### src/rtl/press_arbiter.sv
// press_arbiter
//   Round-robin scheduler sharing the single press input of the press-counter
//   FSM among N_REQ button requesters. Each grant issues one PULSE_LEN-cycle
//   press, then watches the FSM count/err outputs for a response, reports the
//   outcome, and enforces a GAP_LEN-cycle recovery gap before re-arbitrating.
//
// Ports
//   i_clk        system clock, rising edge
//   i_rst        asynchronous active-high reset
//   i_req        level requests, one bit per requester
//   i_fsm_count  FSM count output
//   i_fsm_err    FSM err output
//   o_press      drives the FSM press input
//   o_grant      one-hot grant, zero when not serving
//   o_busy       high whenever not idle
//   o_done       one-cycle pulse when the response window closes
//   o_result     outcome valid with o_done: 01 ok, 10 fsm error, 11 timeout
//   o_last_id    index of the most recently granted requester
module press_arbiter #(
    parameter int N_REQ     = 4,
    parameter int PULSE_LEN = 2,
    parameter int WAIT_MAX  = 16,
    parameter int GAP_LEN   = 3
) (
    input  logic                       i_clk,
    input  logic                       i_rst,
    input  logic [N_REQ-1:0]           i_req,
    input  logic [7:0]                 i_fsm_count,
    input  logic [7:0]                 i_fsm_err,
    output logic                       o_press,
    output logic [N_REQ-1:0]           o_grant,
    output logic                       o_busy,
    output logic                       o_done,
    output logic [1:0]                 o_result,
    output logic [$clog2(N_REQ)-1:0]   o_last_id
);

    localparam int ID_W = $clog2(N_REQ);
    localparam int PW   = $clog2(PULSE_LEN + 1);
    localparam int WW   = $clog2(WAIT_MAX + 1);
    localparam int GW   = $clog2(GAP_LEN + 1);

    localparam logic [ID_W:0]   N_EXT      = (ID_W + 1)'(N_REQ);
    localparam logic [ID_W-1:0] LAST_IDX   = ID_W'(N_REQ - 1);
    localparam logic [PW-1:0]   PULSE_LAST = PW'(PULSE_LEN - 1);
    localparam logic [WW-1:0]   WAIT_LAST  = WW'(WAIT_MAX - 1);
    localparam logic [GW-1:0]   GAP_LAST   = GW'(GAP_LEN - 1);

    localparam logic [1:0] S_IDLE  = 2'd0;
    localparam logic [1:0] S_PULSE = 2'd1;
    localparam logic [1:0] S_WAIT  = 2'd2;
    localparam logic [1:0] S_GAP   = 2'd3;

    logic [1:0]        r_state;
    logic              r_press;
    logic [N_REQ-1:0]  r_grant;
    logic              r_busy;
    logic              r_done;
    logic [1:0]        r_result;
    logic [ID_W-1:0]   r_last_id;
    logic [ID_W-1:0]   r_ptr;
    logic [7:0]        r_cnt_snap;
    logic [7:0]        r_err_snap;
    logic [PW-1:0]     r_pulse_cnt;
    logic [WW-1:0]     r_wait_cnt;
    logic [GW-1:0]     r_gap_cnt;

    // Requests rotated so that bit 0 is the requester at the pointer; the
    // lowest set bit of the rotated vector is then the round-robin winner.
    logic [ID_W:0]     w_rsum [N_REQ];
    logic [ID_W-1:0]   w_ridx [N_REQ];
    logic [N_REQ-1:0]  w_rot;
    logic [N_REQ-1:0]  w_onehot;

    genvar gi;
    generate
        for (gi = 0; gi < N_REQ; gi++) begin : g_rot
            assign w_rsum[gi] = {1'b0, r_ptr} + (ID_W + 1)'(gi);
            assign w_ridx[gi] = (w_rsum[gi] >= N_EXT) ? ID_W'(w_rsum[gi] - N_EXT)
                                                      : w_rsum[gi][ID_W-1:0];
            assign w_rot[gi]  = i_req[w_ridx[gi]];
        end
    endgenerate

    logic [ID_W-1:0] w_off;
    logic            w_found;
    always_comb begin
        w_off   = '0;
        w_found = 1'b0;
        // Descending scan: the last hit is the lowest offset, i.e. nearest to ptr.
        for (int k = N_REQ - 1; k >= 0; k--) begin
            if (w_rot[k]) begin
                w_off   = ID_W'(k);
                w_found = 1'b1;
            end
        end
    end

    logic [ID_W:0]   w_sum;
    logic [ID_W-1:0] w_sel;
    logic [ID_W-1:0] w_ptr_next;
    assign w_sum      = {1'b0, r_ptr} + {1'b0, w_off};
    assign w_sel      = (w_sum >= N_EXT) ? ID_W'(w_sum - N_EXT) : w_sum[ID_W-1:0];
    assign w_ptr_next = (w_sel == LAST_IDX) ? '0 : w_sel + 1'b1;

    generate
        for (gi = 0; gi < N_REQ; gi++) begin : g_onehot
            assign w_onehot[gi] = (w_sel == ID_W'(gi));
        end
    endgenerate

    // Response classification; error outranks a count change, which outranks timeout.
    logic w_err_hit, w_cnt_hit, w_timeout;
    assign w_err_hit = (i_fsm_err != r_err_snap);
    assign w_cnt_hit = (i_fsm_count != r_cnt_snap);
    assign w_timeout = (r_wait_cnt == WAIT_LAST);

    always_ff @(posedge i_clk or posedge i_rst) begin
        if (i_rst) begin
            r_state     <= S_IDLE;
            r_press     <= 1'b0;
            r_grant     <= '0;
            r_busy      <= 1'b0;
            r_done      <= 1'b0;
            r_result    <= 2'b00;
            r_last_id   <= '0;
            r_ptr       <= '0;
            r_cnt_snap  <= 8'h00;
            r_err_snap  <= 8'h00;
            r_pulse_cnt <= '0;
            r_wait_cnt  <= '0;
            r_gap_cnt   <= '0;
        end else begin
            r_done <= 1'b0;
            case (r_state)
                S_IDLE: begin
                    if (w_found) begin
                        r_grant     <= w_onehot;
                        r_last_id   <= w_sel;
                        r_ptr       <= w_ptr_next;
                        r_press     <= 1'b1;
                        r_busy      <= 1'b1;
                        r_cnt_snap  <= i_fsm_count;
                        r_err_snap  <= i_fsm_err;
                        r_pulse_cnt <= '0;
                        r_state     <= S_PULSE;
                    end
                end
                S_PULSE: begin
                    if (r_pulse_cnt == PULSE_LAST) begin
                        r_press    <= 1'b0;
                        r_wait_cnt <= '0;
                        r_state    <= S_WAIT;
                    end else begin
                        r_pulse_cnt <= r_pulse_cnt + 1'b1;
                    end
                end
                S_WAIT: begin
                    if (w_err_hit || w_cnt_hit || w_timeout) begin
                        r_done    <= 1'b1;
                        r_grant   <= '0;
                        r_result  <= w_err_hit ? 2'b10 : (w_cnt_hit ? 2'b01 : 2'b11);
                        r_gap_cnt <= '0;
                        r_state   <= S_GAP;
                    end else begin
                        r_wait_cnt <= r_wait_cnt + 1'b1;
                    end
                end
                S_GAP: begin
                    if (r_gap_cnt == GAP_LAST) begin
                        r_busy  <= 1'b0;
                        r_state <= S_IDLE;
                    end else begin
                        r_gap_cnt <= r_gap_cnt + 1'b1;
                    end
                end
                default: r_state <= S_IDLE;
            endcase
        end
    end

    assign o_press   = r_press;
    assign o_grant   = r_grant;
    assign o_busy    = r_busy;
    assign o_done    = r_done;
    assign o_result  = r_result;
    assign o_last_id = r_last_id;

endmodule

### config.mk
export PLATFORM = asap7
export DESIGN_NAME = press_arbiter
export DESIGN_NICKNAME = d
export VERILOG_FILES = /design/src/rtl/press_arbiter.sv
export SDC_FILE = /design/constraint.sdc
export NUM_CORES = 1
export LEC_CHECK = 0
export ABC_AREA = 1
export BUFFER_PORTS_ARGS = -buffer_cell BUFx3_ASAP7_75t_R
export CELL_PAD_IN_SITES_DETAIL_PLACEMENT = 1
export CELL_PAD_IN_SITES_GLOBAL_PLACEMENT = 1
export CORE_UTILIZATION = 48
export CORNER = TC
export CTS_CLUSTER_DIAMETER = 5
export DETAILED_ROUTE_END_ITERATION = 7
export PLACE_DENSITY_LB_ADDON = 0.08
export SYNTH_ARGS = -nofsm -noshare
export SYNTH_HDL_FRONTEND = slang
export SYNTH_SLANG_ARGS = --single-unit
### constraint.sdc
# times in ps, capacitances in fF
create_clock -name i_clk -period 440 [get_ports i_clk]
set_clock_uncertainty 20 [all_clocks]
set_input_delay 88 -clock i_clk [delete_from_list [all_inputs] [get_ports i_clk]]
set_output_delay 88 -clock i_clk [all_outputs]
set_load 1 [all_outputs]
==> results by stage, run 1 <==
Timing:
- The number of hold violations in the final report is 0.
- The summed negative setup slack over all endpoints is 0 ps.
- At the pin with the least slew margin, the transition time is 123 ps.
- Setup violations remaining at the end of the flow were counted as 0.
- Setup repair after global routing left no endpoint under its margin.
- The fmax is 2410 MHz.
- The post-route fraction of the period consumed by the critical path is 94.3%.
- The worst path needs 415 ps of the cycle, external delays included.
- The number of pins with negative max-slew slack in the final report is 0.
- Across all hold checks on the routed design, the worst slack comes to 26.7 ps.
- In this run the tightest slew margin relative to its limit is 61.6%.

CTS:
- The clock latency on the worst-skew pair is 54 ps.
- The number of hold buffers added after cts is 0.
- TritonCTS built the clock tree.
- The clock-pin slew of the registers on the worst-case setup and hold paths is 39 ps.
- In this run the number of H-tree levels came out at 2.
- The clock passes through at most 2 buffers.
- The cell at the root of the clock tree is BUFx2.
- Counting every sink on the clock net gives 40.
- In this run, post-CTS repair resized a total of 0 instances.
- Buffers inserted during clock tree synthesis total 5.
- After clock tree synthesis, the setup repair step added 0 buffers.

Detailed routing:
- Before antenna repair, the detailed router went through 3 iterations.
- For this block, the routed nets add up to 634 um of wire.
- After detailed routing, the number of remaining DRC violations is 0.
- The number of DRC markers after the initial detailed-route iteration is 68.
- The residual antenna-violating net count after detailed routing is 0.
- The vias per cell is 5.93.
- The via count is 2418.
- After detailed routing, the average wire length per cell comes to 1.55 um.

Critical path:
- The worst register-to-register path begins at r_ptr[1]$_DFFE_PP0P_.
- The setup slack on the worst flop-to-flop path is 25 ps.
- The number of cells on the worst reg-to-reg path is 9.
- The stage delay of the slowest cell on the critical path is 99 ps.
- The critical path in this run is classified as register to register.
- The element type at the critical path end is a register.
- In this run the worst setup path begins at r_ptr[1]$_DFFE_PP0P_.
- The signal on the critical path passes through INVx2 > AOI21x1 > NOR2x2 > INVx3 > NOR2x1 > AO21x2 > INVx4 > OAI21x1 > OAI21x1.
- The worst path buffer plus inverter count is 3.
- STA puts the critical path data arrival time at 430 ps.
- In this run the critical register-to-register path is captured at o_grant[0]$_DFFE_PP0P_.
- Broken down by cell family, the worst path's largest delay share belongs to compound AO/OA/AOI/OAI gates.
- The cell that appears most often on the critical path is OAI21x1.
- Of all nets on the critical path, the largest fanout is 36.
- The cell at the slowest stage of the critical path is DFFASRHQNx1.
- The worst setup path is launched from a register.
- Data on the critical path is required at its endpoint by 455 ps.

Placed design:
- The global placer's final weighted congestion is 0.510.
- The instance area at placement is 43.7 sq um.
- During placement, the flow inserted port buffers numbering 32.
- Summed over all nets, the half-perimeter wirelength after detailed placement is 497 um.

Outcome:
- The run finished with clean final reports.

Min path:
- The startpoint of the tightest hold check path is i_fsm_count[6].
- In this run the worst hold path is classified as input port to register.
- The number of cells on the worst hold path is 2.
- The worst hold endpoint is r_cnt_snap[6]$_DFFE_PP0P_.

Logic synthesis:
- Dividing the synthesized area by the synthesized cell count gives 0.142 sq um.
- Summing every instance area after synthesis gives 38.3 sq um.
- The async set-reset flop share out of synthesis is 100%.
- The most common flop cell mapped by yosys is DFFASRHQNx1.
- For this run, the number of Yosys warnings is 1.
- For this run, the register share of the synthesized area comes to 39.5%.
- The cell count after synthesis is 270.
- The synthesized netlist contains 31 unique library cells.
- The register bit total from synthesis is 40.

Layout:
- The fraction of layout instances using a drive strength above 1 is 27.9%.
- The net count reported at finish is 365.
- The post-route core utilization is 57.6%.
- The antenna diode instance count is 0.
- After filler insertion, the fill cell instance count of the layout stands at 589.
- The final instance area is 44.4 sq um.
- The area growth from synthesis to layout is 15.7%.

Pwr:
- Power spread over the standard cell area amounts to 15600 mW/mm^2.
- Across the VDD grid, the largest voltage drop is 3.45 mV.
- The analysis attributes to cell leakage a power of 28.3 nW.
- The design draws 694 uW.

Floorplanning:
- The initial cell density of the core is 49.8%.
- The die covers 120 sq um.
- The number of ports placed on the die boundary is 33.
- In this run the vertical extent of the chip is 10.9 um.
- The horizontal die dimension is 10.9 um.
- In this run the standard cell core region covers 77.0 sq um.
- The number of standard-cell rows in the floorplan is 32.

Job:
- The tool flagged a number of max-cap violations equal to 0.

GRT:
- Global routing finished with a remaining overflow of 0.
- The number of global-route vias before repair came to 2475.
- Entering global routing, the biggest net connects 41 pins.
- The global-route total usage across every layer is 6.83%.
- The first global-routing pass estimated 1.09 mm of wire.
-- how the worst max path moves through the flow --
stage	endpoint	slack (ps)	cells after the start
after detailed placement	o_grant[0]$_DFFE_PP0P_	33	9
after global routing	o_grant[0]$_DFFE_PP0P_	7	9
after floorplan	r_ptr[1]$_DFFE_PP0P_	96	10
final	o_grant[0]$_DFFE_PP0P_	25	9
after CTS	o_grant[0]$_DFFE_PP0P_	32	9
after global placement	o_grant[0]$_DFFE_PP0P_	39	9
-- flip-flops by register name (all words and copies together) (netlist names), 2 cells and up --
signal and count:
o_grant 4, o_last_id 2, o_result 2, r_cnt_snap 8, r_err_snap 8, r_gap_cnt 2
r_ptr 2, r_pulse_cnt 2, r_state 2, r_wait_cnt 5
-- layout by cell type, fill, tap and decap left out, types with 4 or more instances in the layout --
cell | Yosys | routed
NOR2x1 | 44 | 44
DFFASRHQNx1 | 40 | 40
TIEHIx1 | 1 | 40
BUFx3 | 1 | 34
INVx1 | 30 | 30
OAI21x1 | 25 | 25
NAND2x1 | 22 | 22
AO21x1 | 14 | 14
XOR2x2 | 13 | 13
AOI21x1 | 12 | 12
AO21x2 | 11 | 11
AND2x2 | 8 | 8
OR3x1 | 7 | 7
XNOR2x2 | 7 | 7
BUFx2 | 1 | 6
NAND3x1 | 4 | 4
NAND2x2 | 4 | 4
-- routing by layer --
metal,wire (um),track usage [%],vias to the layer above
M7,0,0,-
M6,0,0,0
M5,24,2.04,0
M4,39,2.13,26
M3,308,13.9,90
M2,261,15.2,1339
M1,-,-,963
-- metrics by stage --
step                      worst slack, ps  cells
after floorplan                      96.3    309
after global placement               39.4    400
after detailed placement             32.9    400
after CTS                            32.1    408
after global routing                 6.54    408
final                                25.1    408
-- Yosys cell counts (7+ instances only) --
master / instances / area share [%]
OR3x1: 7 / 1.6
NAND2x1: 22 / 5.0
XNOR2x2: 7 / 2.9
AO21x2: 11 / 2.9
OAI21x1: 25 / 7.6
XOR2x2: 13 / 5.4
AO21x1: 14 / 3.2
AOI21x1: 12 / 3.7
DFFASRHQNx1: 40 / 40
INVx1: 30 / 3.4
NOR2x1: 44 / 10
AND2x2: 8 / 1.8
-- final cells by class --
cell class	count	area, sq um	share of cell area [%]
multi-input cells	187	20.2	45.5
flip-flops and latches	40	15.2	34.2
repair buffers	34	2.97	6.71
well taps	64	1.87	4.21
tie cells	40	1.75	3.94
inverters	35	1.74	3.91
clock buffers	7	0.612	1.38
clock inverters	1	0.0875	0.197
-- logic make-up (layout without fill, tap and decap cells) --
group,after synthesis,in the layout,share of synthesized area (%)
simple gates,101,101,25.6
buf+inv,42,77,7.76
compound gates,66,66,18.7
flops,40,40,39.5
other cells,1,40,0.114
xor+xnor,20,20,8.37
-- power by group --
| part | leakage [nW] | internal (mW) | total (mW) | switching, mW |
|---|---|---|---|---|
| logic | 21.0 | 0.186 | 0.427 | 0.241 |
| clock network | 0.750 | 0.0225 | 0.0581 | 0.0356 |
| registers | 6.63 | 0.166 | 0.208 | 0.0423 |
Note: power is estimated with default switching activity, not from simulation.
==> run 2, diff against run 1 <==
--- a/config.mk
+++ b/config.mk
@@ -5,11 +5,10 @@
 export SDC_FILE = /design/constraint.sdc
 export NUM_CORES = 1
 export LEC_CHECK = 0
-export ABC_AREA = 1
 export BUFFER_PORTS_ARGS = -buffer_cell BUFx3_ASAP7_75t_R
 export CELL_PAD_IN_SITES_DETAIL_PLACEMENT = 1
 export CELL_PAD_IN_SITES_GLOBAL_PLACEMENT = 1
-export CORE_UTILIZATION = 48
+export CORE_UTILIZATION = 47
 export CORNER = TC
 export CTS_CLUSTER_DIAMETER = 5
 export DETAILED_ROUTE_END_ITERATION = 7
==> run 2 against run 1 <==
Global-route usage grew 0.37 points. Utilization down 1.2 points. Sequential share of layout area rose by 3.7 points. Via count decreased by 5.2%. Cell count decreased by 12%. Final area is 9.7% lower. Combinational power decreased by 38%. Highest routed layer unchanged.
==> results by stage, run 2 <==
Critical path:
- STA classifies the critical path startpoint as a register.
- The critical path data required time is 461 ps (+6 ps).
- The signal arrival time at the worst endpoint is 333 ps (-97 ps).
- The startpoint-to-endpoint class of the critical path is register to register.
- STA classifies the critical path endpoint as a register.
- The worst-path maximum fanout came to 9 (-75%).

Outcome:
- The flow ran to the end, and the final reports show no timing, DRC or antenna violations.

Timing:
- Setup repair after global routing left no endpoint under its margin.
- The number of hold violations in the final report was 0 (unchanged).
- The fmax is 3210 MHz (+33%).
- The number of pins with negative max-slew slack in the final report is 0 (unchanged).
- The measured slew at the worst slew-check pin is 124 ps (+1.32 ps).
- The post-route fraction of the period consumed by the critical path is 70.8% (-24 points).
- The minimum period implied by the final worst setup slack was 312 ps (-103 ps).
- The worst relative slew slack is 61.2% (-0.41 points).
- The number of failing setup endpoints in the final timing report is 0 (unchanged).
- The summed negative setup slack over all endpoints is 0 ps (unchanged).

Layout:
- The largest registers in the layout are r_cnt_snap (8), r_err_snap (8), r_wait_cnt (5).
- The fraction of layout instances using a drive strength above 1 is 35.8% (+7.9 points).
- The final cell count without fillers came to 361 (-12%).
- Leaving out fill and tap cells, the most frequent cells in the layout are DFFASRHQNx1 (40), TIEHIx1 (40), BUFx3 (34).
- The net count reported at finish came to 321 (-12%).
- The antenna diode instance count is 0 (unchanged).
- The area growth from synthesis to layout is 17.7%.

Logic synthesis:
- The sequential-to-total area share from yosys stat was 44.6% (+5.0 points).
- The total of warnings raised by yosys is 1 (unchanged).
- The biggest area contributor in the post-synthesis netlist is DFFASRHQNx1.
- The synthesized area divided by synthesized cell count is 0.147 sq um (+3.7%).
- Sorting the synthesized cells by area gives the leading types as DFFASRHQNx1 (45%), OA21x2 (9.3%), XOR2x2 (7.5%).
- The cell count after synthesis came to 231 (-14%).
- The post-synth design cell area came to 34.0 sq um (-11%).
- The most common flop cell mapped by yosys is DFFASRHQNx1.
- The async set-reset flop share out of synthesis is 100% (unchanged).
- The number of library cell types mapped by synthesis was 35 (+13%).
- By count the netlist is led by DFFASRHQNx1 (40), OA21x2 (31), INVx1 (28), NAND2x1 (22), XOR2x2 (16).
- The share of Yosys cell area claimed by the top area cell type came to 44.6% (+5.0 points).
- The register bit total from synthesis is 40 (unchanged).
- The most common cell in the netlist is DFFASRHQNx1.

GRT:
- The layer flagged by global routing as most heavily used is M2.
- The M3 usage in global routing is 14.8% (+0.93 points).
- The M2 usage in global routing is 15.6% (+0.36 points).
- The global-route congestion overflow total is 0 (unchanged).
- The global-route total usage across every layer is 7.20% (+0.37 points).
- The first-pass GRT wire length is 1.03 mm (-5.1%).
- The M4 track utilization from global routing is 2.09% (-0.033 points).
- The number of global-route vias before repair is 2292 (-7.4%).
- The largest net degree at the start of global routing is 41 (unchanged).

Detailed routing:
- The average detailed-routed wire length per instance was 1.70 um (+9.6%).
- The vias per cell came to 6.35 (+7.1%).
- The number of DRC markers after the initial detailed-route iteration was 69 (+1.5%).
- The wire length reported by the detailed router is 615 um (-3.0%).
- The via count is 2292 (-5.2%).
- The count of TritonRoute iterations in the first routing pass came to 4 (+1).
- The number of remaining DRC errors is 0 (unchanged).
- The residual antenna-violating net count after detailed routing was 0 (unchanged).

CTS:
- The count of H-tree levels built during CTS came to 2 (unchanged).
- The number of buffers added for setup after CTS is 0 (unchanged).
- The post-CTS resize count is 0 (unchanged).
- TritonCTS built the clock tree.
- The clock sink count was 40 (unchanged).
- The cell at the root of the clock tree is BUFx2.
- The number of hold buffers added after cts is 0 (unchanged).
- The clock-pin slew of the registers on the worst-case setup and hold paths is 38 ps (about the same).
- The clock latency on the worst-skew pair is 54 ps (about the same).
- The number of buffers created by CTS is 5 (unchanged).
- The deepest clock path buffer count is 2 (unchanged).

Min path:
- The min-delay analysis places its worst path in the category input port to register.

Placed design:
- The global placer's final weighted congestion is 0.539 (+5.6%).
- The detailed placement HPWL is 453 um (-8.9%).
- The number of placed cells counting well taps is 354 (-12%).
- The number of I/O port buffers is 32 (unchanged).

Pwr:
- The power per unit of standard cell area was 13200 mW/mm^2 (-15%).
- The worst vdd rail ir drop came to 2.70 mV (-22%).
- The leakage power of the design is 26.4 nW (-6.7%).
- The overall power is 530 uW (-24%).

Floorplanning:
- The number of standard-cell rows in the floorplan came to 31 (-3.1%).
- The number of ports placed on the die boundary is 33 (unchanged).
- The initial cell density of the core is 48.0% (-1.9 points).
- The floorplan core area is 71.0 sq um (-7.8%).
- The die area was 110 sq um (-7.7%).
- The vertical die dimension is 10.5 um (-3.9%).
- The horizontal die dimension was 10.5 um (-3.9%).

Job:
- The max-cap check violation count is 0 (unchanged).
==> run 2: changes by cell type in the layout (fill, tap and decap cells not counted), sizes merged, moves of 4 or more <==
cell	change
AND4	+8
AO21	-16
NOR2	-38
OR2	+5
NAND2	-4
INV	-7
AND2	-6
OAI21	-21
OA211	+5
AOI21	-8
OA21	+29
XNOR2	-7
==> run 2: final timing paths <==
| path | start | end | slack (ps) | cells after the start |
|---|---|---|---|---|
| max in group asynchronous | i_rst | r_wait_cnt[3]$_DFFE_PP0P_ | 319 | 3 |
| max | r_wait_cnt[0]$_DFFE_PP0P_ | r_wait_cnt[3]$_DFFE_PP0P_ | 128 | 5 |
| min reg2reg | o_press$_DFFE_PP0P_ | o_press$_DFFE_PP0P_ | 36 | 1 |
| min in group asynchronous | i_rst | r_err_snap[5]$_DFFE_PP0P_ | 44 | 3 |
| max reg2reg | r_wait_cnt[0]$_DFFE_PP0P_ | r_wait_cnt[3]$_DFFE_PP0P_ | 128 | 5 |
| min | i_fsm_err[4] | r_err_snap[4]$_DFFE_PP0P_ | 29 | 2 |
==> run 2: metal layers <==
layer,vias to the layer above,wire (um)
M1,876,-
M2,1301,237
M3,88,311
M4,27,40
M5,0,27
M6,0,0
M7,-,0
==> run 2: worst max-delay path: stages, from the launching register on <==
cell,delay (ps)
DFFASRHQNx1,82
OR2x2,37
OR3x1,32
OA211x2,47
NAND2x1,40
AO211x2,40
==> run 2: power breakdown <==
group	switching [mW]	leakage [nW]	internal, mW	total (mW)
Sequential	0.0445	7.02	0.164	0.209
Clock	0.0347	0.716	0.0234	0.0581
Combinational	0.116	18.7	0.147	0.263
==> run 2: final cells by class <==
| class | count | area, sq um |
|---|---|---|
| inverter | 29 | 1.30 |
| clock buffer | 7 | 0.642 |
| multi-input combinational | 148 | 16.3 |
| timing repair buffer | 35 | 3.12 |
| fill | 510 | 30.9 |
| sequential | 40 | 15.2 |
| tie | 40 | 1.75 |
| tap | 62 | 1.81 |
==> run 2: per-stage QoR <==
step	hold WS, ps	utilization [%]	setup WS [ps]	area [sq um]
finish	28.5	56.4	128	40.1
global route	24.8	56.4	120	40.1
CTS	27.9	56.4	130	40.1
detailed placement	37.8	55.5	97.0	39.4
global placement	36.8	55.5	105	39.4
floorplan	35.1	-	134	35.7
==> run 2: cells by family (layout without fill, tap and decap cells) <==
group                  Yosys count  count (layout)  synth area share, %
AO/OA/AOI/OAI                   65              65                 21.9
XOR/XNOR                        16              16                 7.54
buffers and inverters           42              71                 7.50
flip-flops                      40              40                 44.6
other                            1              40                0.129
AND/OR/NAND/NOR                 67              67                 18.3
==> run 3, diff against run 2 <==
--- a/config.mk
+++ b/config.mk
@@ -5,10 +5,11 @@
 export SDC_FILE = /design/constraint.sdc
 export NUM_CORES = 1
 export LEC_CHECK = 0
+export ABC_AREA = 1
 export BUFFER_PORTS_ARGS = -buffer_cell BUFx3_ASAP7_75t_R
 export CELL_PAD_IN_SITES_DETAIL_PLACEMENT = 1
 export CELL_PAD_IN_SITES_GLOBAL_PLACEMENT = 1
-export CORE_UTILIZATION = 47
+export CORE_UTILIZATION = 48
 export CORNER = TC
 export CTS_CLUSTER_DIAMETER = 5
 export DETAILED_ROUTE_END_ITERATION = 7
==> constraint.sdc (replaced) <==
# times in ps, capacitances in fF
create_clock -name i_clk -period 290 [get_ports i_clk]
set_clock_uncertainty 20 [all_clocks]
set_input_delay 58 -clock i_clk [delete_from_list [all_inputs] [get_ports i_clk]]
set_output_delay 58 -clock i_clk [all_outputs]
set_load 1 [all_outputs]
==> run 3 against run 2 <==
First-iteration DRC count decreased by 29%. Combinational power increased to 3.6 times the previous value. Clock power rose by 56%. Total power increased to 2.5 times the previous value. Worst hold slack got worse by 16 ps. Non-clock buffer count rose by 80. Via count up 23%. Maximum frequency fell by 9.5%. The run now ends with setup timing unresolved. Sequential cell count is the same. Final area grew 32%. Sequential share of layout area decreased by 9.3 points.
==> results by stage, run 3 (same netlist as run 1, synthesis figures left out) <==
Outcome:
- The flow ran to the end, but the final reports show violations.
- The final reports fail on setup timing.

Floorplanning:
- The number of ports placed on the die boundary is 33 (unchanged).
- The vertical die dimension is 10.9 um (+4.1%).
- The initial cell density of the core is 49.8% (+1.9 points).
- The die area was 120 sq um (+8.3%).
- The horizontal die dimension is 10.9 um (+4.1%).
- The floorplan core area is 77.0 sq um (+8.5%).
- The number of standard-cell rows in the floorplan came to 32 (+3.2%).

Layout:
- Leaving out fill and tap cells, the most frequent cell in the layout is BUFx3.
- The filler cell count is 607 (+19%).
- The largest registers in the layout are r_cnt_snap (8), r_err_snap (8), r_wait_cnt (5).
- The final instance area is 53.0 sq um (+32%).
- In the layout the commonest cells are BUFx3 (90), DFFASRHQNx1 (40), TIEHIx1 (40).
- The fraction of layout instances using a drive strength above 1 is 45.4% (+9.6 points).
- The antenna diode instance count is 0 (unchanged).
- The net count reported at finish is 446 (+39%).
- The area growth from synthesis to layout is 38.3%.

Timing:
- Setup repair after global routing could not meet its margin everywhere.
- The summed negative setup slack over all endpoints is -1398 ps (-1398 ps).
- The fmax is 2900 MHz (-9.5%).
- The worst relative slew slack is 60.9% (-0.33 points).
- The number of failing setup endpoints in the final timing report is 39 (+39).
- The measured slew at the worst slew-check pin came to 125 ps (+1.04 ps).
- The minimum period implied by the final worst setup slack came to 344 ps (+32.9 ps).
- The post-route fraction of the period consumed by the critical path is 119% (+48 points).
- The number of pins with negative max-slew slack in the final report was 0 (unchanged).
- The final worst slack is -54.4 ps (-183 ps).
- The worst hold margin is 12.4 ps (-16.2 ps).
- The number of hold violations in the final report was 0 (unchanged).

Job:
- The max-cap check violation count is 0 (unchanged).

Placed design:
- The instance area at placement came to 49.3 sq um (+25%).
- The global placer's final weighted congestion is 0.529 (-1.8%).
- The number of I/O port buffers was 32 (unchanged).
- The detailed placement HPWL was 577 um (+27%).

Critical path:
- The stage delay of the slowest cell on the critical path is 66 ps (-15 ps).
- The setup path with the least slack is of type register to register.
- The worst path buffer plus inverter count is 3 (+3).
- STA classifies the critical path endpoint as a register.
- The worst register-to-register path ends at o_grant[1]$_DFFE_PP0P_.
- The worst-path maximum fanout was 9 (unchanged).
- The worst reg2reg path depth is 10 (+5).
- The setup slack on the worst flop-to-flop path is -54 ps (-183 ps).
- The launch instance of the worst register-to-register path is r_ptr[0]$_DFFE_PP0P_.
- The signal arrival time at the worst endpoint is 359 ps (+27 ps).
- The category of the worst setup path launch point is a register.
- The kind of cell with the highest combined delay on the critical path is buffers and inverters.
- The signal on the critical path passes through BUFx6f > XOR2x2 > OAI21x1 > NAND2x1 > NOR2x1 > AO21x2 > INVx4 > BUFx3 > NAND2x2 > OAI22x1.
- On the critical path, the stage with the largest delay is an instance of DFFASRHQNx1.
- The critical path data required time is 305 ps (-156 ps).

CTS:
- The count of H-tree levels built during CTS came to 2 (unchanged).
- The clock latency on the worst-skew pair is 55 ps (about the same).
- Clock tree synthesis selected as its root buffer the cell BUFx2.
- The deepest clock path buffer count is 2 (unchanged).
- The number of buffers created by CTS is 5 (unchanged).
- The TritonCTS clock tree is built.
- The clock-pin slew of the registers on the worst-case setup and hold paths is 41 ps (+3 ps).
- The clock sink count was 40 (unchanged).

GRT:
- The first-pass GRT wire length is 1.35 mm (+31%).
- The number of global-route vias before repair came to 2915 (+27%).
- The global-route total usage across every layer came to 8.68% (+1.5 points).
- The largest net degree at the start of global routing is 41 (unchanged).
- The global-route congestion overflow total came to 0 (unchanged).

Detailed routing:
- The number of DRC markers after the initial detailed-route iteration came to 49 (-29%).
- The amount of wire on M3 after detailed routing came to 444 um (+43%).
- The vias per cell is 5.79 (-8.8%).
- The count of TritonRoute iterations in the first routing pass was 4 (unchanged).
- The wire length reported by the detailed router is 817 um (+33%).
- The average detailed-routed wire length per instance is 1.67 um (-1.9%).
- The number of remaining DRC errors is 0 (unchanged).
- The via count is 2830 (+23%).
- The M2 routed wirelength after detailed routing is 305 um (+29%).
- The M4 wire length is 45 um (+13%).
- The residual antenna-violating net count after detailed routing is 0 (unchanged).

Pwr:
- The worst vdd rail ir drop is 6.41 mV (+140%).
- The leakage power of the design was 40.9 nW (+55%).
- The design internal power is 766 uW (+130%).
- The switching part of the total power was 42.5% (+5.6 points).
- The switching power total is 565 uW (+190%).
- The share of power burned in the clock network was 6.8% (-4.2 points).
- The combinational power share is 70.5% (+21 points).
- The power per unit of standard cell area was 25100 mW/mm^2 (+90%).
- The overall power came to 1.33 mW (+150%).
- The sequential power share was 22.7% (-17 points).

Min path:
- The startpoint of the tightest hold check path is i_fsm_count[3].
- The number of cells on the worst hold path is 3 (+1).
- The min-delay analysis places its worst path in the category input port to register.
- The path with the worst hold slack has its endpoint at r_cnt_snap[3]$_DFFE_PP0P_.
run 3: changes by cell type in the layout (fill, tap and decap cells not counted), moves of 8 or more:
cell	before	now
AO21x2	1	12
AOI21x1	4	12
BUFx2	6	22
BUFx3	34	90
NOR2x1	9	32
NOR2x2	0	15
OA21x2	31	2
OAI21x1	4	25
run 3: layout make-up:
cell class,count,area [sq um],share of cell area [%]
well taps,64,1.87,3.52
tie cells,40,1.75,3.30
multi-input cells,187,21.1,39.8
repair buffers,115,10.7,20.2
clock buffers,7,0.612,1.15
flip-flops and latches,40,15.2,28.6
clock inverters,1,0.0875,0.165
inverters,35,1.74,3.27
run 3: worst reg2reg max path: cells and delay by family, from the launching register on:
family / cells / stage delay [ps]
AO/OA/AOI/OAI: 3 / 69
XOR/XNOR: 1 / 47
buffers and inverters: 3 / 80
flip-flops: 1 / 66
AND/OR/NAND/NOR: 3 / 44
run 3: power groups by stage:
stage	clock [mW]	sequential [mW]	combinational (mW)
2_1_floorplan	0	0.316	0.639
3_3_place_gp	0	0.309	0.853
3_5_place_dp	0	0.311	0.866
4_1_cts	0.0917	0.304	0.918
5_1_grt	0.0953	0.308	0.977
6_report	0.0908	0.302	0.938
run 3: worst max path at each step:
| stage | startpoint | end | slack (ps) | cells past startpoint |
|---|---|---|---|---|
| finish | r_ptr[0]$_DFFE_PP0P_ | o_grant[1]$_DFFE_PP0P_ | -54 | 10 |
| CTS | r_ptr[0]$_DFFE_PP0P_ | o_last_id[1]$_DFFE_PP0P_ | -54 | 10 |
| global route | r_ptr[0]$_DFFE_PP0P_ | o_grant[1]$_DFFE_PP0P_ | -63 | 10 |
| detailed placement | r_ptr[0]$_DFFE_PP0P_ | o_grant[1]$_DFFE_PP0P_ | -52 | 11 |
| global placement | r_ptr[0]$_DFFE_PP0P_ | o_grant[1]$_DFFE_PP0P_ | -48 | 11 |
| floorplan | r_ptr[0]$_DFFE_PP0P_ | o_grant[2]$_DFFE_PP0P_ | -52 | 10 |
run 3: metrics by stage:
| stage | setup slack, ps | utilization, % | std cells |
|---|---|---|---|
| floorplan | -51.9 | - | 309 |
| global placement | -47.7 | 64.1 | 453 |
| detailed placement | -52.4 | 64.1 | 453 |
| CTS | -53.7 | 68.0 | 485 |
| global route | -62.8 | 68.9 | 489 |
| finish | -54.4 | 68.9 | 489 |
run 3: routing by layer:
metal / global-route usage, % / up-vias / share of wire, %
M4: 1.76 / 21 / 5.5
M3: 19.4 / 106 / 54
M5: 2.17 / 0 / 2.8
M2: 18.4 / 1579 / 37
M6: 0 / 0 / 0
M1: - / 1124 / -
M7: 0 / - / 0
run 3: repair_timing:
| action | 4_1_cts | 5_1_grt |
|---|---|---|
| setup endpoints to repair | 40 | 40 |
| hold buffers | 16 | 0 |
| cloned | 1 | 0 |
| pin swaps | 20 | 6 |
| setup buffers | 7 | 5 |
| gates resized for setup | 6 | 5 |
| endpoints found under the hold margin | 16 | 0 |
